--- config.mk ---
export PLATFORM = asap7
export DESIGN_NAME = pc_sequencer_flat
export DESIGN_NICKNAME = d
export VERILOG_FILES = /design/src/rtl/pc_sequencer_pkg.sv /design/src/rtl/pc_sequencer_if.sv /design/src/rtl/pc_sequencer_ras_stack.sv /design/src/rtl/pc_sequencer.sv /design/src/flat_wrapper.sv
export SDC_FILE = /design/constraint.sdc
export NUM_CORES = 1
export LEC_CHECK = 0
export ABC_CLOCK_PERIOD_IN_PS = 380
export CORE_MARGIN = 1
export CORE_UTILIZATION = 45
export CORNER = TC
export DETAILED_ROUTE_END_ITERATION = 8
export DONT_BUFFER_PORTS = 1
export PLACE_DENSITY = 0.62
export SYNTH_ARGS = -nofsm -noshare
export SYNTH_HDL_FRONTEND = slang
export SYNTH_SLANG_ARGS = --single-unit
export TNS_END_PERCENT = 1
--- constraint.sdc ---
# times in ps, capacitances in fF
create_clock -name clk -period 380 [get_ports clk]
set_clock_uncertainty 15 [all_clocks]
set_input_delay 114 -clock clk [delete_from_list [all_inputs] [get_ports clk]]
set_output_delay 114 -clock clk [all_outputs]
set_load 2 [all_outputs]
--- src/rtl/pc_sequencer_pkg.sv ---
// Shared types for the PC sequencer: PC-source decode values and FSM states.
package pc_sequencer_pkg;

    localparam logic [1:0] PCSRC_BR  = 2'b00;
    localparam logic [1:0] PCSRC_JMP = 2'b01;
    localparam logic [1:0] PCSRC_SEQ = 2'b10;
    localparam logic [1:0] PCSRC_ILL = 2'b11;

    typedef enum logic [1:0] {
        ST_RUN   = 2'd0,
        ST_FLUSH = 2'd1,
        ST_FAULT = 2'd2
    } state_e;

endpackage

--- src/rtl/pc_sequencer_if.sv ---
// Decoder <-> sequencer bundle: decode/control inputs and fetch-side status.
interface pc_sequencer_if;

    logic        stall;
    logic        PCSrc1;
    logic        PCSrc0;
    logic        branch_taken;
    logic        is_call;
    logic        is_ret;
    logic [31:0] branch_target;
    logic [31:0] jump_target;
    logic [31:0] pc;
    logic        flush;
    logic        ras_full;
    logic        ras_empty;
    logic        fault;

    modport master (
        output stall, PCSrc1, PCSrc0, branch_taken, is_call, is_ret,
               branch_target, jump_target,
        input  pc, flush, ras_full, ras_empty, fault
    );

    modport slave (
        input  stall, PCSrc1, PCSrc0, branch_taken, is_call, is_ret,
               branch_target, jump_target,
        output pc, flush, ras_full, ras_empty, fault
    );

endinterface

--- src/rtl/pc_sequencer_ras_stack.sv ---
// Return-address stack with registered full/empty flags derived from the entry count.
module ras_stack #(
    parameter int DEPTH = 8
) (
    input  logic        clk,
    input  logic        reset,
    input  logic        push,
    input  logic        pop,
    input  logic [31:0] push_data,
    output logic [31:0] top,
    output logic        full,
    output logic        empty
);

    localparam int PW = $clog2(DEPTH);
    localparam int CW = PW + 1;

    logic [CW-1:0] count_q, count_d;
    logic          full_q, full_d;
    logic          empty_q, empty_d;
    logic [31:0]   mem [DEPTH];
    logic [PW-1:0] top_idx;

    always_comb begin
        count_d = count_q;
        if (push && !full_q)
            count_d = count_q + CW'(1);
        else if (pop && !empty_q)
            count_d = count_q - CW'(1);
        full_d  = (count_d == CW'(DEPTH));
        empty_d = (count_d == '0);
    end

    always_ff @(posedge clk or posedge reset) begin
        if (reset) begin
            count_q <= '0;
            full_q  <= 1'b0;
            empty_q <= 1'b1;
        end else begin
            count_q <= count_d;
            full_q  <= full_d;
            empty_q <= empty_d;
        end
    end

    // Contents need no reset: a zero count makes every entry unreachable.
    always_ff @(posedge clk) begin
        if (push && !full_q)
            mem[count_q[PW-1:0]] <= push_data;
    end

    // Low pointer bits minus one wraps correctly when count == DEPTH.
    assign top_idx = count_q[PW-1:0] - PW'(1);
    assign top     = mem[top_idx];
    assign full    = full_q;
    assign empty   = empty_q;

endmodule

--- src/rtl/pc_sequencer.sv ---
// Next-PC selection, redirect flush FSM and sticky fault handling around a return-address stack.
module pc_sequencer
    import pc_sequencer_pkg::*;
#(
    parameter logic [31:0] RESET_PC  = 32'h0000_0000,
    parameter logic [31:0] FAULT_PC  = 32'h0000_000F,
    parameter int          RAS_DEPTH = 8
) (
    input  logic          clk,
    input  logic          reset,
    pc_sequencer_if.slave bus
);

    state_e      state_q, state_d;
    logic [31:0] pc_q, pc_d;
    logic        flush_q, flush_d;
    logic        fault_q, fault_d;
    logic        ras_push, ras_pop;
    logic [31:0] ras_top;
    logic        ras_full, ras_empty;
    logic [1:0]  src;
    logic [31:0] pc_inc;
    logic        jmp_err;

    assign src     = {bus.PCSrc1, bus.PCSrc0};
    assign pc_inc  = pc_q + 32'd1;
    assign jmp_err = (bus.is_call && bus.is_ret) ||
                     (bus.is_call && ras_full)   ||
                     (bus.is_ret  && ras_empty);

    always_comb begin
        state_d  = state_q;
        pc_d     = pc_q;
        flush_d  = flush_q;
        fault_d  = fault_q;
        ras_push = 1'b0;
        ras_pop  = 1'b0;
        unique case (state_q)
            ST_RUN: begin
                if (!bus.stall) begin
                    flush_d = 1'b0;
                    case (src)
                        PCSRC_SEQ: pc_d = pc_inc;
                        PCSRC_BR: begin
                            if (bus.branch_taken) begin
                                pc_d    = bus.branch_target;
                                state_d = ST_FLUSH;
                                flush_d = 1'b1;
                            end else begin
                                pc_d = pc_inc;
                            end
                        end
                        PCSRC_JMP: begin
                            if (jmp_err) begin
                                pc_d    = FAULT_PC;
                                state_d = ST_FAULT;
                                fault_d = 1'b1;
                            end else begin
                                state_d = ST_FLUSH;
                                flush_d = 1'b1;
                                if (bus.is_call) begin
                                    ras_push = 1'b1;
                                    pc_d     = bus.jump_target;
                                end else if (bus.is_ret) begin
                                    ras_pop = 1'b1;
                                    pc_d    = ras_top;
                                end else begin
                                    pc_d = bus.jump_target;
                                end
                            end
                        end
                        default: begin
                            pc_d    = FAULT_PC;
                            state_d = ST_FAULT;
                            fault_d = 1'b1;
                        end
                    endcase
                end
            end
            // The instruction in decode is squashed, so its fields are ignored.
            ST_FLUSH: begin
                if (!bus.stall) begin
                    pc_d    = pc_inc;
                    state_d = ST_RUN;
                    flush_d = 1'b0;
                end
            end
            ST_FAULT: begin
                pc_d    = FAULT_PC;
                flush_d = 1'b0;
                fault_d = 1'b1;
            end
            default: begin
                pc_d    = FAULT_PC;
                state_d = ST_FAULT;
                flush_d = 1'b0;
                fault_d = 1'b1;
            end
        endcase
    end

    always_ff @(posedge clk or posedge reset) begin
        if (reset) begin
            state_q <= ST_RUN;
            pc_q    <= RESET_PC;
            flush_q <= 1'b0;
            fault_q <= 1'b0;
        end else begin
            state_q <= state_d;
            pc_q    <= pc_d;
            flush_q <= flush_d;
            fault_q <= fault_d;
        end
    end

    ras_stack #(
        .DEPTH (RAS_DEPTH)
    ) u_ras (
        .clk       (clk),
        .reset     (reset),
        .push      (ras_push),
        .pop       (ras_pop),
        .push_data (pc_inc),
        .top       (ras_top),
        .full      (ras_full),
        .empty     (ras_empty)
    );

    assign bus.pc        = pc_q;
    assign bus.flush     = flush_q;
    assign bus.fault     = fault_q;
    assign bus.ras_full  = ras_full;
    assign bus.ras_empty = ras_empty;

endmodule

--- src/flat_wrapper.sv ---
// flat-port wrapper written by rule: the top's interface ports become plain ports
module pc_sequencer_flat import pc_sequencer_pkg::*;
#(
    parameter logic [31:0] RESET_PC  = 32'h0000_0000,
    parameter logic [31:0] FAULT_PC  = 32'h0000_000F,
    parameter int          RAS_DEPTH = 8
)
  (clk, reset, bus_stall, bus_PCSrc1, bus_PCSrc0, bus_branch_taken, bus_is_call, bus_is_ret, bus_branch_target, bus_jump_target, bus_pc, bus_flush, bus_ras_full, bus_ras_empty, bus_fault);
  pc_sequencer_if bus_i ();
  input  logic clk;
  input  logic reset;
  input wire logic [$bits(bus_i.stall)-1:0] bus_stall;
  input wire logic [$bits(bus_i.PCSrc1)-1:0] bus_PCSrc1;
  input wire logic [$bits(bus_i.PCSrc0)-1:0] bus_PCSrc0;
  input wire logic [$bits(bus_i.branch_taken)-1:0] bus_branch_taken;
  input wire logic [$bits(bus_i.is_call)-1:0] bus_is_call;
  input wire logic [$bits(bus_i.is_ret)-1:0] bus_is_ret;
  input wire logic [$bits(bus_i.branch_target)-1:0] bus_branch_target;
  input wire logic [$bits(bus_i.jump_target)-1:0] bus_jump_target;
  output wire logic [$bits(bus_i.pc)-1:0] bus_pc;
  output wire logic [$bits(bus_i.flush)-1:0] bus_flush;
  output wire logic [$bits(bus_i.ras_full)-1:0] bus_ras_full;
  output wire logic [$bits(bus_i.ras_empty)-1:0] bus_ras_empty;
  output wire logic [$bits(bus_i.fault)-1:0] bus_fault;
  assign bus_i.stall = bus_stall;
  assign bus_i.PCSrc1 = bus_PCSrc1;
  assign bus_i.PCSrc0 = bus_PCSrc0;
  assign bus_i.branch_taken = bus_branch_taken;
  assign bus_i.is_call = bus_is_call;
  assign bus_i.is_ret = bus_is_ret;
  assign bus_i.branch_target = bus_branch_target;
  assign bus_i.jump_target = bus_jump_target;
  assign bus_pc = bus_i.pc;
  assign bus_flush = bus_i.flush;
  assign bus_ras_full = bus_i.ras_full;
  assign bus_ras_empty = bus_i.ras_empty;
  assign bus_fault = bus_i.fault;
  pc_sequencer #(.RESET_PC(RESET_PC), .FAULT_PC(FAULT_PC), .RAS_DEPTH(RAS_DEPTH)) u_core (.clk(clk), .reset(reset), .bus(bus_i));
endmodule
# Word-level counts from Yosys, hierarchy flattened
# Memories as Yosys holds them, arrays and structs flattened.
# Index checks and enable logic that the tools add are counted.
# totals
reg_bits	42
mem_bits_rw	256
inputBits	72
out_inout_bits	36
mem_count	1
# classes
addsub	4
n_eq_ne	11
n_mux	39
bitwise_logic	2
n_reduce_logical	16
# memory_table
name	depth	width	rd	rd_ports_with_merged_regs	write_ports	line_no	text
u_core.u_ras.mem	8	32	1	0	1	pc_sequencer_ras_stack.sv:21	logic [31:0] mem [DEPTH];
# op_table
cell	count
$mux 32	6
$pmux 32 s3	1
$pmux 32 s2	1
$add 32x1->32 const B	1
$mux 1	19
$pmux 2 s3	2
$mux 2	4
$mux 4	2
$ne 2x2->1 const B	4
$pmux 1 s2	4
$logic_and 1x1->1	5
$reduce_and 5->1	1
$add 4x1->4 const B	1
$eq 2x1->1 const B	2
$eq 2x2->1 const B	2
$eq 4x4->1 const B	1
$logic_not 2->1	2
$logic_not 4->1	1
$reduce_and 4->1	1
$sub 4x1->4 const B	1
$ne 3x2->1 const B	1
$ne 3x3->1 const B	1
$sub 3x1->3 const B	1
$logic_not 1->1	2
4 further kinds	6

# Longest topological paths before layout
# Gate-level depths: netlist of the first run.
# depth
word_depth	11
depth_mapped	9
depth_no_buf	6

# Modules after synthesis
# Synthesis of the first run repeated with hierarchy kept, for this count alone.
# unflattened
hier_cells	1718
hier_area_um2	225.684
# modules_own_cells
module	n_inst	cells_per_inst	area_per_inst_um2
ras_stack	1	1304	175.674
pc_sequencer	1	414	50.009

# Least setup slack after synthesis of the first run
# Ideal clock, no wire load.
# synth_timing
kind	input port to flip-flop
startpoint	in bus_PCSrc1
endpoint	mem u_core.u_ras.mem[7][24]
setup_ps	18.0
arrival_time_ps	368.3
required_time_ps	347.0
setup_slack_ps	-21.3
cell_stages	8
path_cell_list	INVx1 > NAND2x1 > OR5x1 > OR4x1 > BUFx3 > BUFx3 > NAND2x1 > OA21x2
# synth_between
elab_chain_cells	7
# synth_rtl
element	line_no	text
start: declaration	flat_wrapper.sv:13	input wire logic [$bits(bus_i.PCSrc1)-1:0] bus_PCSrc1;
$eq 2x1->1	pc_sequencer.sv:42	case (src)
$mux 1	pc_sequencer.sv:42	
$mux 1	pc_sequencer.sv:40	if (!bus.stall) begin
$mux 1	pc_sequencer.sv:38	unique case (state_q)
$logic_and 1x1->1	pc_sequencer_ras_stack.sv:48	if (push && !full_q)
$mux 1	pc_sequencer_ras_stack.sv:48	
$mux 1 (implied by the code)	pc_sequencer_ras_stack.sv:49	mem[count_q[PW-1:0]] <= push_data;
end: declaration	pc_sequencer_ras_stack.sv:21	
# Every way passes these cells.

# Worst setup path after layout of the first run
# layout_timing
startpoint	reg u_core.u_ras.count_q[0]
endpoint	reg u_core.pc_q[8], in the netlist u_core.bus.pc[8]
# layout_between
elab_chain_cells	8
# layout_rtl
element	line_no	text
start: declaration	pc_sequencer_ras_stack.sv:18	logic [CW-1:0] count_q, count_d;
start signal: assignment	pc_sequencer_ras_stack.sv:40	count_q <= count_d;
$sub 3x1->3	pc_sequencer_ras_stack.sv:53	assign top_idx = count_q[PW-1:0] - PW'(1);
$mem_v2 8x32	--	
$mux 32	pc_sequencer.sv:64	end else if (bus.is_ret) begin
$mux 32	pc_sequencer.sv:61	if (bus.is_call) begin
$mux 32	pc_sequencer.sv:54	if (jmp_err) begin
$pmux 32 s3	pc_sequencer.sv:42	
$mux 32	pc_sequencer.sv:40	
$pmux 32 s2	pc_sequencer.sv:38	
end signal: assignment	pc_sequencer.sv:110	pc_q <= pc_d;
end: declaration	pc_sequencer.sv:15	logic [31:0] pc_q, pc_d;
# Every way passes these cells. The select of a mux whose other input is x is not followed.
# A chain may end at the register's enable or synchronous reset.

==> run summary, run 1 <==
STA
----------------------------------------------------------------------------------------
Setup TNS                                                                       -12.6 ps
Portion of the clock cycle consumed by the worst path in the final layout           1.02
Unrepaired setup endpoints after global routing                                     true
Number of setup violations in the final report                                         8
Min setup slack post-route                                                      -6.72 ps
Count of endpoints failing hold in the final timing report                             0
Fmax                                                                            2590 MHz
Transition time at the pin with the least slew margin                             173 ps
Fin. max-slew vios                                                                     0
Final worst path period need                                                      387 ps
Remaining max-slew budget at the tightest pin                                      0.461
Hold Slack                                                                       17.1 ps

ROUTING
----------------------------------------------------------------------------------------
Total number of vias                                                               15800
DRC errors left                                                                        0
Wirelength, routed                                                               5660 um
Drt initial violations                                                               394
Number of antenna-violating nets in the routed design                                  0
Average wire length per cell after detail routing                                3.03 um
Total iterations of the first detailed-routing run                                     6
Via density per instance                                                            8.48

CTS
----------------------------------------------------------------------------------------
Clock net sink count                                                                 298
Largest buffer count on any clock path                                                 3
Clock root cell                                                             BUFx8_ASAP7_75t_R
Post-cts hold buffer count                                                             0
Latest clock arrival within the worst-skew pair                                    90 ps
H-tree level count                                                                     1
Clock transition at the registers of the reported paths                            20 ps
TritonCTS Buffers                                                                     18
Clock tree from TritonCTS                                                          built

RUN STATUS
----------------------------------------------------------------------------------------
Outcome                                                                     complete, but fails checks
Failing checks                                                              setup timing

SETUP PATH
----------------------------------------------------------------------------------------
Category of the most critical setup path                                         reg2reg
Worst setup path startpoint                                                 u_core.u_ras.count_q[0]$_DFF_PP0_
Arrival time of data at the critical path endpoint                                453 ps
Number of cells on the critical path                                                   8
Cell family with most CP delay                                              compound AO/OA/AOI/OAI gates
Crit path buffers/inverters                                                            2
FF-to-FF Start                                                              u_core.u_ras.count_q[0]$_DFF_PP0_
Kind of start point of the critical path                                            flop
Critical Path RT                                                                  447 ps
Crit path to                                                                u_core.bus.pc[8]$_DFFE_PP0P_
Worst reg-to-reg setup slack                                                       -7 ps
Crit path max-delay cell type                                               DFFASRHQNx1_ASAP7_75t_R
Terminus of the critical flop-to-flop path                                  u_core.bus.pc[8]$_DFFE_PP0P_
Worst Setup End Kind                                                                flop
Path depth of the worst reg2reg path                                                   8
Critical path, cell by cell                                                 BUFx24 -> NAND2x2 -> AND2x2 -> BUFx6f -> AO21x1 -> AOI211x1 -> OA211x2 -> OA22x2
Slowest stage delay, CP                                                            80 ps
Maximum fanout encountered on the critical timing path                                75

PWR
----------------------------------------------------------------------------------------
Register share of total power                                                      0.370
Clock network fraction of total power                                              0.215
Leak Pwr                                                                          236 nW
Switching part of the total power                                                  0.348
VDD IR max                                                                       9.66 mV
Internal power contribution                                                      2.27 mW
Total design power                                                               3.48 mW
Sw Pwr                                                                           1.21 mW
PwrDens                                                                     14700 nW/um2
Share of power burned in combinational logic                                       0.415

YOSYS
----------------------------------------------------------------------------------------
Average footprint of a synthesized cell                                        0.134 um2
Synth Cell Area                                                                  218 um2
Unique cell type count in the Yosys netlist                                           36
Post-synthesis sequential area ratio                                               0.415
Yosys warnings                                                                         1
Post-Syn Instances                                                                  1635
Number of flip-flops and latches in the synthesized netlist                          298

LAYOUT
----------------------------------------------------------------------------------------
Final core utilization                                                             0.492
Nets                                                                                1765
Non-filler cells in the finished layout                                             1867
Post-layout instance area                                                        236 um2
Final-layout fill cell count                                                        2424
Layout cell share with drive strength beyond 1                                     0.371
Number of antenna cells inserted                                                       0
Syn-to-layout area delta                                                           8.31%

PLACED DESIGN
----------------------------------------------------------------------------------------
Gp weighted congestion                                                             0.585
Post-DP Area                                                                     228 um2
Pre-CTS setup slack                                                             -19.3 ps
Detailed placement HPWL                                                          3950 um
Count of port buffers added during placement                                           0
Total instance count after detailed placement                                       1830

GLOBAL ROUTE
----------------------------------------------------------------------------------------
Number of global-route vias before repair                                          13600
Wire length of the first global-routing pass                                     8240 um
Total global routing track utilization                                             0.114
Maximum number of pins on one net before global-route repair                          76
Grt total ovfl                                                                         0

DIE
----------------------------------------------------------------------------------------
Number of ports placed on the die boundary                                           108
Initial core utilization                                                           0.454
Chip Width                                                                       24.0 um
Die Area                                                                         577 um2
Placeable Area                                                                   481 um2
Cell row count                                                                        81
Vertical die dimension                                                           24.0 um

FLOW RUN
----------------------------------------------------------------------------------------
Maximum Capacitance Violations                                                         0

WORST HOLD PATH
----------------------------------------------------------------------------------------
Worst min-delay path class                                                        in2reg

power groups by stage:
stage	Sequential [mW]	Combinational [mW]	Clock, mW
global route	1.29	1.50	0.778
finish	1.29	1.44	0.748
global placement	1.32	1.41	0
detailed placement	1.32	1.42	0
CTS	1.29	1.43	0.753
floorplan	1.30	1.14	0
layout make-up:
| cell class | count | area, um2 | share of cell area |
|---|---|---|---|
| multi-input cells | 1093 | 113 | 0.479 |
| flip-flops and latches | 298 | 90.6 | 0.383 |
| repair buffers | 121 | 12.9 | 0.0546 |
| clock buffers | 29 | 7.39 | 0.0313 |
| inverters | 119 | 5.23 | 0.0221 |
| well taps | 162 | 4.72 | 0.0200 |
| tie cells | 42 | 1.84 | 0.00777 |
| clock inverters | 3 | 0.481 | 0.00203 |
per-layer routing:
layer / GRT usage / wire length, um / vias to the layer above
M5: 0.0130 / 73 / 0
M1: - / - / 5772
M3: 0.224 / 2630 / 1062
M4: 0.0278 / 655 / 61
M6: 0 / 0 / 0
M2: 0.290 / 2300 / 8946
M7: 0 / 0 / -
synthesized netlist by cell type (all sizes together):
master | instances | area (um2)
OR4 | 20 | 2.04
OAI21 | 16 | 1.87
INV | 119 | 5.21
AOI221 | 2 | 0.408
TIEHI | 1 | 0.0437
AND2 | 63 | 5.51
AOI211 | 3 | 0.525
DFFASRHQN | 42 | 15.9
OR5 | 8 | 0.933
OA222 | 12 | 2.10
XNOR2 | 30 | 4.81
DFFHQN | 256 | 74.6
NOR2 | 4 | 0.350
AO22 | 2 | 0.262
AOI22 | 14 | 2.04
OA21 | 265 | 27.0
AO222 | 9 | 1.57
AND5 | 2 | 0.233
NAND2 | 277 | 24.2
OA22 | 26 | 3.79
OR2 | 11 | 0.962
AND4 | 5 | 0.510
AO21 | 99 | 8.66
AOI21 | 21 | 2.45
OA211 | 54 | 6.30
AO211 | 3 | 0.700
XOR2 | 1 | 0.160
OAI22 | 5 | 0.729
OR3 | 57 | 4.99
AO32 | 19 | 2.22
AO221 | 33 | 4.81
BUF | 125 | 9.56
AND3 | 31 | 2.71
what timing repair did:
item | in CTS | in global routing
setup buffers | 1 | 3
pin swaps | 0 | 5
endpoints found under the setup margin | 14 | 28
gates resized for setup | 1 | 8
gates cloned | 0 | 1
sequential cells by signal (all words and copies together), names as in the netlist:
name,count
u_core.u_ras.empty,1
u_core.bus.fault,1
u_core.bus.flush,1
u_core.u_ras.full,1
u_core.u_ras.count_q,4
u_core.bus.pc,32
u_core.state_q,2
u_core.u_ras.mem,256
cell families (layout without fill, tap and decap cells):
group,after synthesis,after routing,share of synthesized area
buf+inv,244,272,0.0677
other cells,1,42,0.000200
compound gates,583,583,0.300
xor+xnor,31,32,0.0228
simple gates,478,478,0.195
flops,298,298,0.415
layout by cell type, fill, tap and decap left out, types with 19 or more instances in the layout:
cell type	n
AND2x2_ASAP7_75t_R	63
OR4x1_ASAP7_75t_R	19
XNOR2x2_ASAP7_75t_R	30
BUFx6f_ASAP7_75t_R	32
OR3x1_ASAP7_75t_R	57
BUFx3_ASAP7_75t_R	84
AO32x1_ASAP7_75t_R	19
OA21x2_ASAP7_75t_R	265
AO221x1_ASAP7_75t_R	33
TIEHIx1_ASAP7_75t_R	42
INVx1_ASAP7_75t_R	117
NAND2x1_ASAP7_75t_R	274
DFFHQNx1_ASAP7_75t_R	256
OA211x2_ASAP7_75t_R	54
OA22x2_ASAP7_75t_R	26
AOI21x1_ASAP7_75t_R	21
AND3x1_ASAP7_75t_R	31
DFFASRHQNx1_ASAP7_75t_R	42
AO21x1_ASAP7_75t_R	99
worst min path at each step:
stage / end / from / slack [ps] / depth (start not counted)
after floorplan: u_core.u_ras.mem[0][6]$_DFFE_PP_ / u_core.u_ras.mem[0][6]$_DFFE_PP_ / 36 / 1
after global placement: u_core.u_ras.mem[0][6]$_DFFE_PP_ / u_core.u_ras.mem[0][6]$_DFFE_PP_ / 37 / 1
after detailed placement: u_core.u_ras.mem[0][6]$_DFFE_PP_ / u_core.u_ras.mem[0][6]$_DFFE_PP_ / 38 / 1
after CTS: u_core.bus.pc[11]$_DFFE_PP0P_ / bus_stall / 15 / 1
after global routing: u_core.bus.pc[23]$_DFFE_PP0P_ / bus_stall / 13 / 2
final: u_core.bus.pc[23]$_DFFE_PP0P_ / bus_stall / 17 / 2
(Power assumes the default switching activity.)
==> run 2: changes to the inputs <==
--- a/config.mk
+++ b/config.mk
@@ -6,13 +6,15 @@
 export NUM_CORES = 1
 export LEC_CHECK = 0
 export ABC_CLOCK_PERIOD_IN_PS = 380
+export BUFFER_PORTS_ARGS = -buffer_cell BUFx2_ASAP7_75t_R
 export CORE_MARGIN = 1
 export CORE_UTILIZATION = 45
 export CORNER = TC
 export DETAILED_ROUTE_END_ITERATION = 8
-export DONT_BUFFER_PORTS = 1
-export PLACE_DENSITY = 0.62
+export PLACE_DENSITY = 0.64
 export SYNTH_ARGS = -nofsm -noshare
 export SYNTH_HDL_FRONTEND = slang
+export SYNTH_HIERARCHICAL = 1
+export SYNTH_MINIMUM_KEEP_SIZE = 0
 export SYNTH_SLANG_ARGS = --single-unit
 export TNS_END_PERCENT = 1
==> run summary, run 2 <==
STA
----------------------------------------------------------------------------------------
Fin. max-slew vios                                                                     0
Final worst path period need                                                      388 ps
Remaining max-slew budget at the tightest pin                                      0.585
Min setup slack post-route                                                      -8.33 ps
Count of endpoints failing hold in the final timing report                             0
Transition time at the pin with the least slew margin                             133 ps
Number of setup violations in the final report                                        45
Unrepaired setup endpoints after global routing                                     true
Portion of the clock cycle consumed by the worst path in the final layout           1.02
Fmax                                                                            2580 MHz

YOSYS
----------------------------------------------------------------------------------------
Proportion of synthesized flip-flops having asynchronous set or reset              0.141
Synth Cell Area                                                                  226 um2
Top cells by area, synth                                                    DFFHQNx1_ASAP7_75t_R 33%, AO21x1_ASAP7_75t_R 9.0%, NAND2x1_ASAP7_75t_R 7.8%
Unique cell type count in the Yosys netlist                                           36
Post-Syn Instances                                                                  1718
Largest area contributor in the synthesized netlist                         DFFHQNx1_ASAP7_75t_R
Yosys warnings                                                                        34
Post-synthesis sequential area ratio                                               0.401
Portion of synthesized cell area occupied by the leading cell type                 0.331
Synth cell count leaders                                                    256 x DFFHQNx1_ASAP7_75t_R, 233 x AO21x1_ASAP7_75t_R, 202 x NAND2x1_ASAP7_75t_R, 138 x NOR2x1_ASAP7_75t_R
Number of flip-flops and latches in the synthesized netlist                          298
Average footprint of a synthesized cell                                        0.131 um2
Most instantiated flip-flop cell in the synthesis netlist                   DFFHQNx1_ASAP7_75t_R
Most instantiated library cell after synthesis                              DFFHQNx1_ASAP7_75t_R

PLACED DESIGN
----------------------------------------------------------------------------------------
Gp weighted congestion                                                             0.576
Detailed placement HPWL                                                          3780 um
Count of port buffers added during placement                                         107
Pre-CTS setup slack                                                             -28.1 ps
Post-DP Area                                                                     240 um2
Total instance count after detailed placement                                       1996

CTS
----------------------------------------------------------------------------------------
Largest buffer count on any clock path                                                 3
Clock transition at the registers of the reported paths                            17 ps
H-tree level count                                                                     1
Clock net sink count                                                                 298
TritonCTS Buffers                                                                     18
Clock root cell                                                             BUFx8_ASAP7_75t_R
Latest clock arrival within the worst-skew pair                                    89 ps
Clock tree from TritonCTS                                                          built

SETUP PATH
----------------------------------------------------------------------------------------
Crit path max-delay cell type                                               DFFASRHQNx1_ASAP7_75t_R
Slowest stage delay, CP                                                            69 ps
Maximum fanout encountered on the critical timing path                                18
Kind of start point of the critical path                                            flop
Arrival time of data at the critical path endpoint                                437 ps
Cell family with most CP delay                                              compound AO/OA/AOI/OAI gates
Critical Path RT                                                                  429 ps
Crit path buffers/inverters                                                            3
Category of the most critical setup path                                         reg2reg
Critical path, cell by cell                                                 BUFx6f -> INVx4 -> BUFx12f -> AO21x1 -> OA222x2 -> OAI21x1 -> AND3x1 -> AO21x1 -> AO22x1 -> AO32x1 -> AO22x1
Worst Setup End Kind                                                                flop

PWR
----------------------------------------------------------------------------------------
VDD IR max                                                                       5.77 mV
Leak Pwr                                                                          240 nW
Total design power                                                               3.82 mW
PwrDens                                                                     15300 nW/um2

DIE
----------------------------------------------------------------------------------------
Initial core utilization                                                           0.456
Die Area                                                                         595 um2
Cell row count                                                                        82
Vertical die dimension                                                           24.4 um
Placeable Area                                                                   495 um2
Chip Width                                                                       24.4 um
Number of ports placed on the die boundary                                           108

LAYOUT
----------------------------------------------------------------------------------------
Post-layout instance area                                                        250 um2
Final core utilization                                                             0.505
Final-layout fill cell count                                                        2466
Number of antenna cells inserted                                                       0
Nets                                                                                1932
Layout cell share with drive strength beyond 1                                     0.319
Syn-to-layout area delta                                                           10.7%
Non-filler cells in the finished layout                                             2035
Flip-flop count of the largest register after layout                                 256
Most frequent standard cell in the layout excluding fill and tap cells      DFFHQNx1_ASAP7_75t_R
Commonest cells after routing, fill and taps aside                          256 x DFFHQNx1_ASAP7_75t_R, 233 x AO21x1_ASAP7_75t_R, 199 x NAND2x1_ASAP7_75t_R

ROUTING
----------------------------------------------------------------------------------------
DRC errors left                                                                        0
Average wire length per cell after detail routing                                2.64 um
Drt initial violations                                                               333
Total iterations of the first detailed-routing run                                     4
Via density per instance                                                            7.89
Routed length on M2                                                              2090 um
Total length of routed M4 wires                                                   436 um
M3 wire length                                                                   2720 um
Wirelength, routed                                                               5370 um
Total number of vias                                                               16100
Number of antenna-violating nets in the routed design                                  0

RUN STATUS
----------------------------------------------------------------------------------------
Failing checks                                                              setup timing
Outcome                                                                     complete, but fails checks

GLOBAL ROUTE
----------------------------------------------------------------------------------------
Wire length of the first global-routing pass                                     8080 um
Number of global-route vias before repair                                          14400
Maximum number of pins on one net before global-route repair                          38
Total global routing track utilization                                             0.107
Grt total ovfl                                                                         0

FLOW RUN
----------------------------------------------------------------------------------------
Maximum Capacitance Violations                                                         0

WORST HOLD PATH
----------------------------------------------------------------------------------------
Worst min-delay path class                                                      in2async

==> run 2: final timing paths <==
check,start,end,slack (ps),cells past startpoint
min reg2reg,u_core/u_ras/mem[3][24]$_DFFE_PP_,u_core/u_ras/mem[3][24]$_DFFE_PP_,36,1
min in group clk,u_core/u_ras/mem[3][24]$_DFFE_PP_,u_core/u_ras/mem[3][24]$_DFFE_PP_,36,1
max in group asynchronous,reset,u_core/bus.pc[18]$_DFFE_PP0P_,250,3
max reg2reg,u_core/u_ras/count_q[1]$_DFF_PP0_,u_core/bus.pc[13]$_DFFE_PP0P_,-8,11
min,reset,u_core/u_ras/count_q[3]$_DFF_PP0_,24,2
max,u_core/u_ras/count_q[1]$_DFF_PP0_,u_core/bus.pc[13]$_DFFE_PP0P_,-8,11
==> run 2: repair_timing <==
item	CTS	global route
resized for setup	29	2
pin swaps	10	3
setup buffers	5	0
hold buffers	0	0
gates cloned	3	0
setup endpoints to repair	16	71
==> run 2: logic make-up after synthesis <==
logic type,after synthesis,synth area share
compound gates,617,0.294
simple gates,486,0.191
flops,298,0.401
buf+inv,286,0.0927
xor+xnor,29,0.0206
other cells,2,0.000388
==> run 2: layer usage <==
metal,track usage,part of all wire
M2,0.255,0.39
M4,0.0194,0.081
M7,0,0
M3,0.229,0.51
M5,0.0134,0.024
M6,0,0
==> run 2: cell type report <==
cell class	count	area [um2]	area share
Timing Repair Buffer	248	25.0	0.100
Inverter	120	5.34	0.0214
Multi-Input combinational cell	1132	115	0.459
Tap cell	164	4.78	0.0191
Clock inverter	3	0.233	0.000934
Tie cell	42	1.84	0.00736
Sequential cell	298	90.6	0.363
Clock buffer	28	7.20	0.0288
==> run 2: report_power, final <==
group,leakage [nW],internal (mW),total (mW),switching (mW)
Combinational,167,0.821,1.63,0.810
Clock,11.3,0.398,0.732,0.334
Sequential,61.9,1.29,1.45,0.164
==> run 2: stage by stage <==
| stage | hold WS, ps | TNS [ps] |
|---|---|---|
| 6_report | 24.5 | -150 |
| 5_1_grt | 21.0 | -475 |
| 4_1_cts | 21.6 | -23.0 |
| 3_5_place_dp | 36.3 | -2999 |
| 3_3_place_gp | 35.9 | -2791 |
| 2_1_floorplan | 34.5 | -6381 |
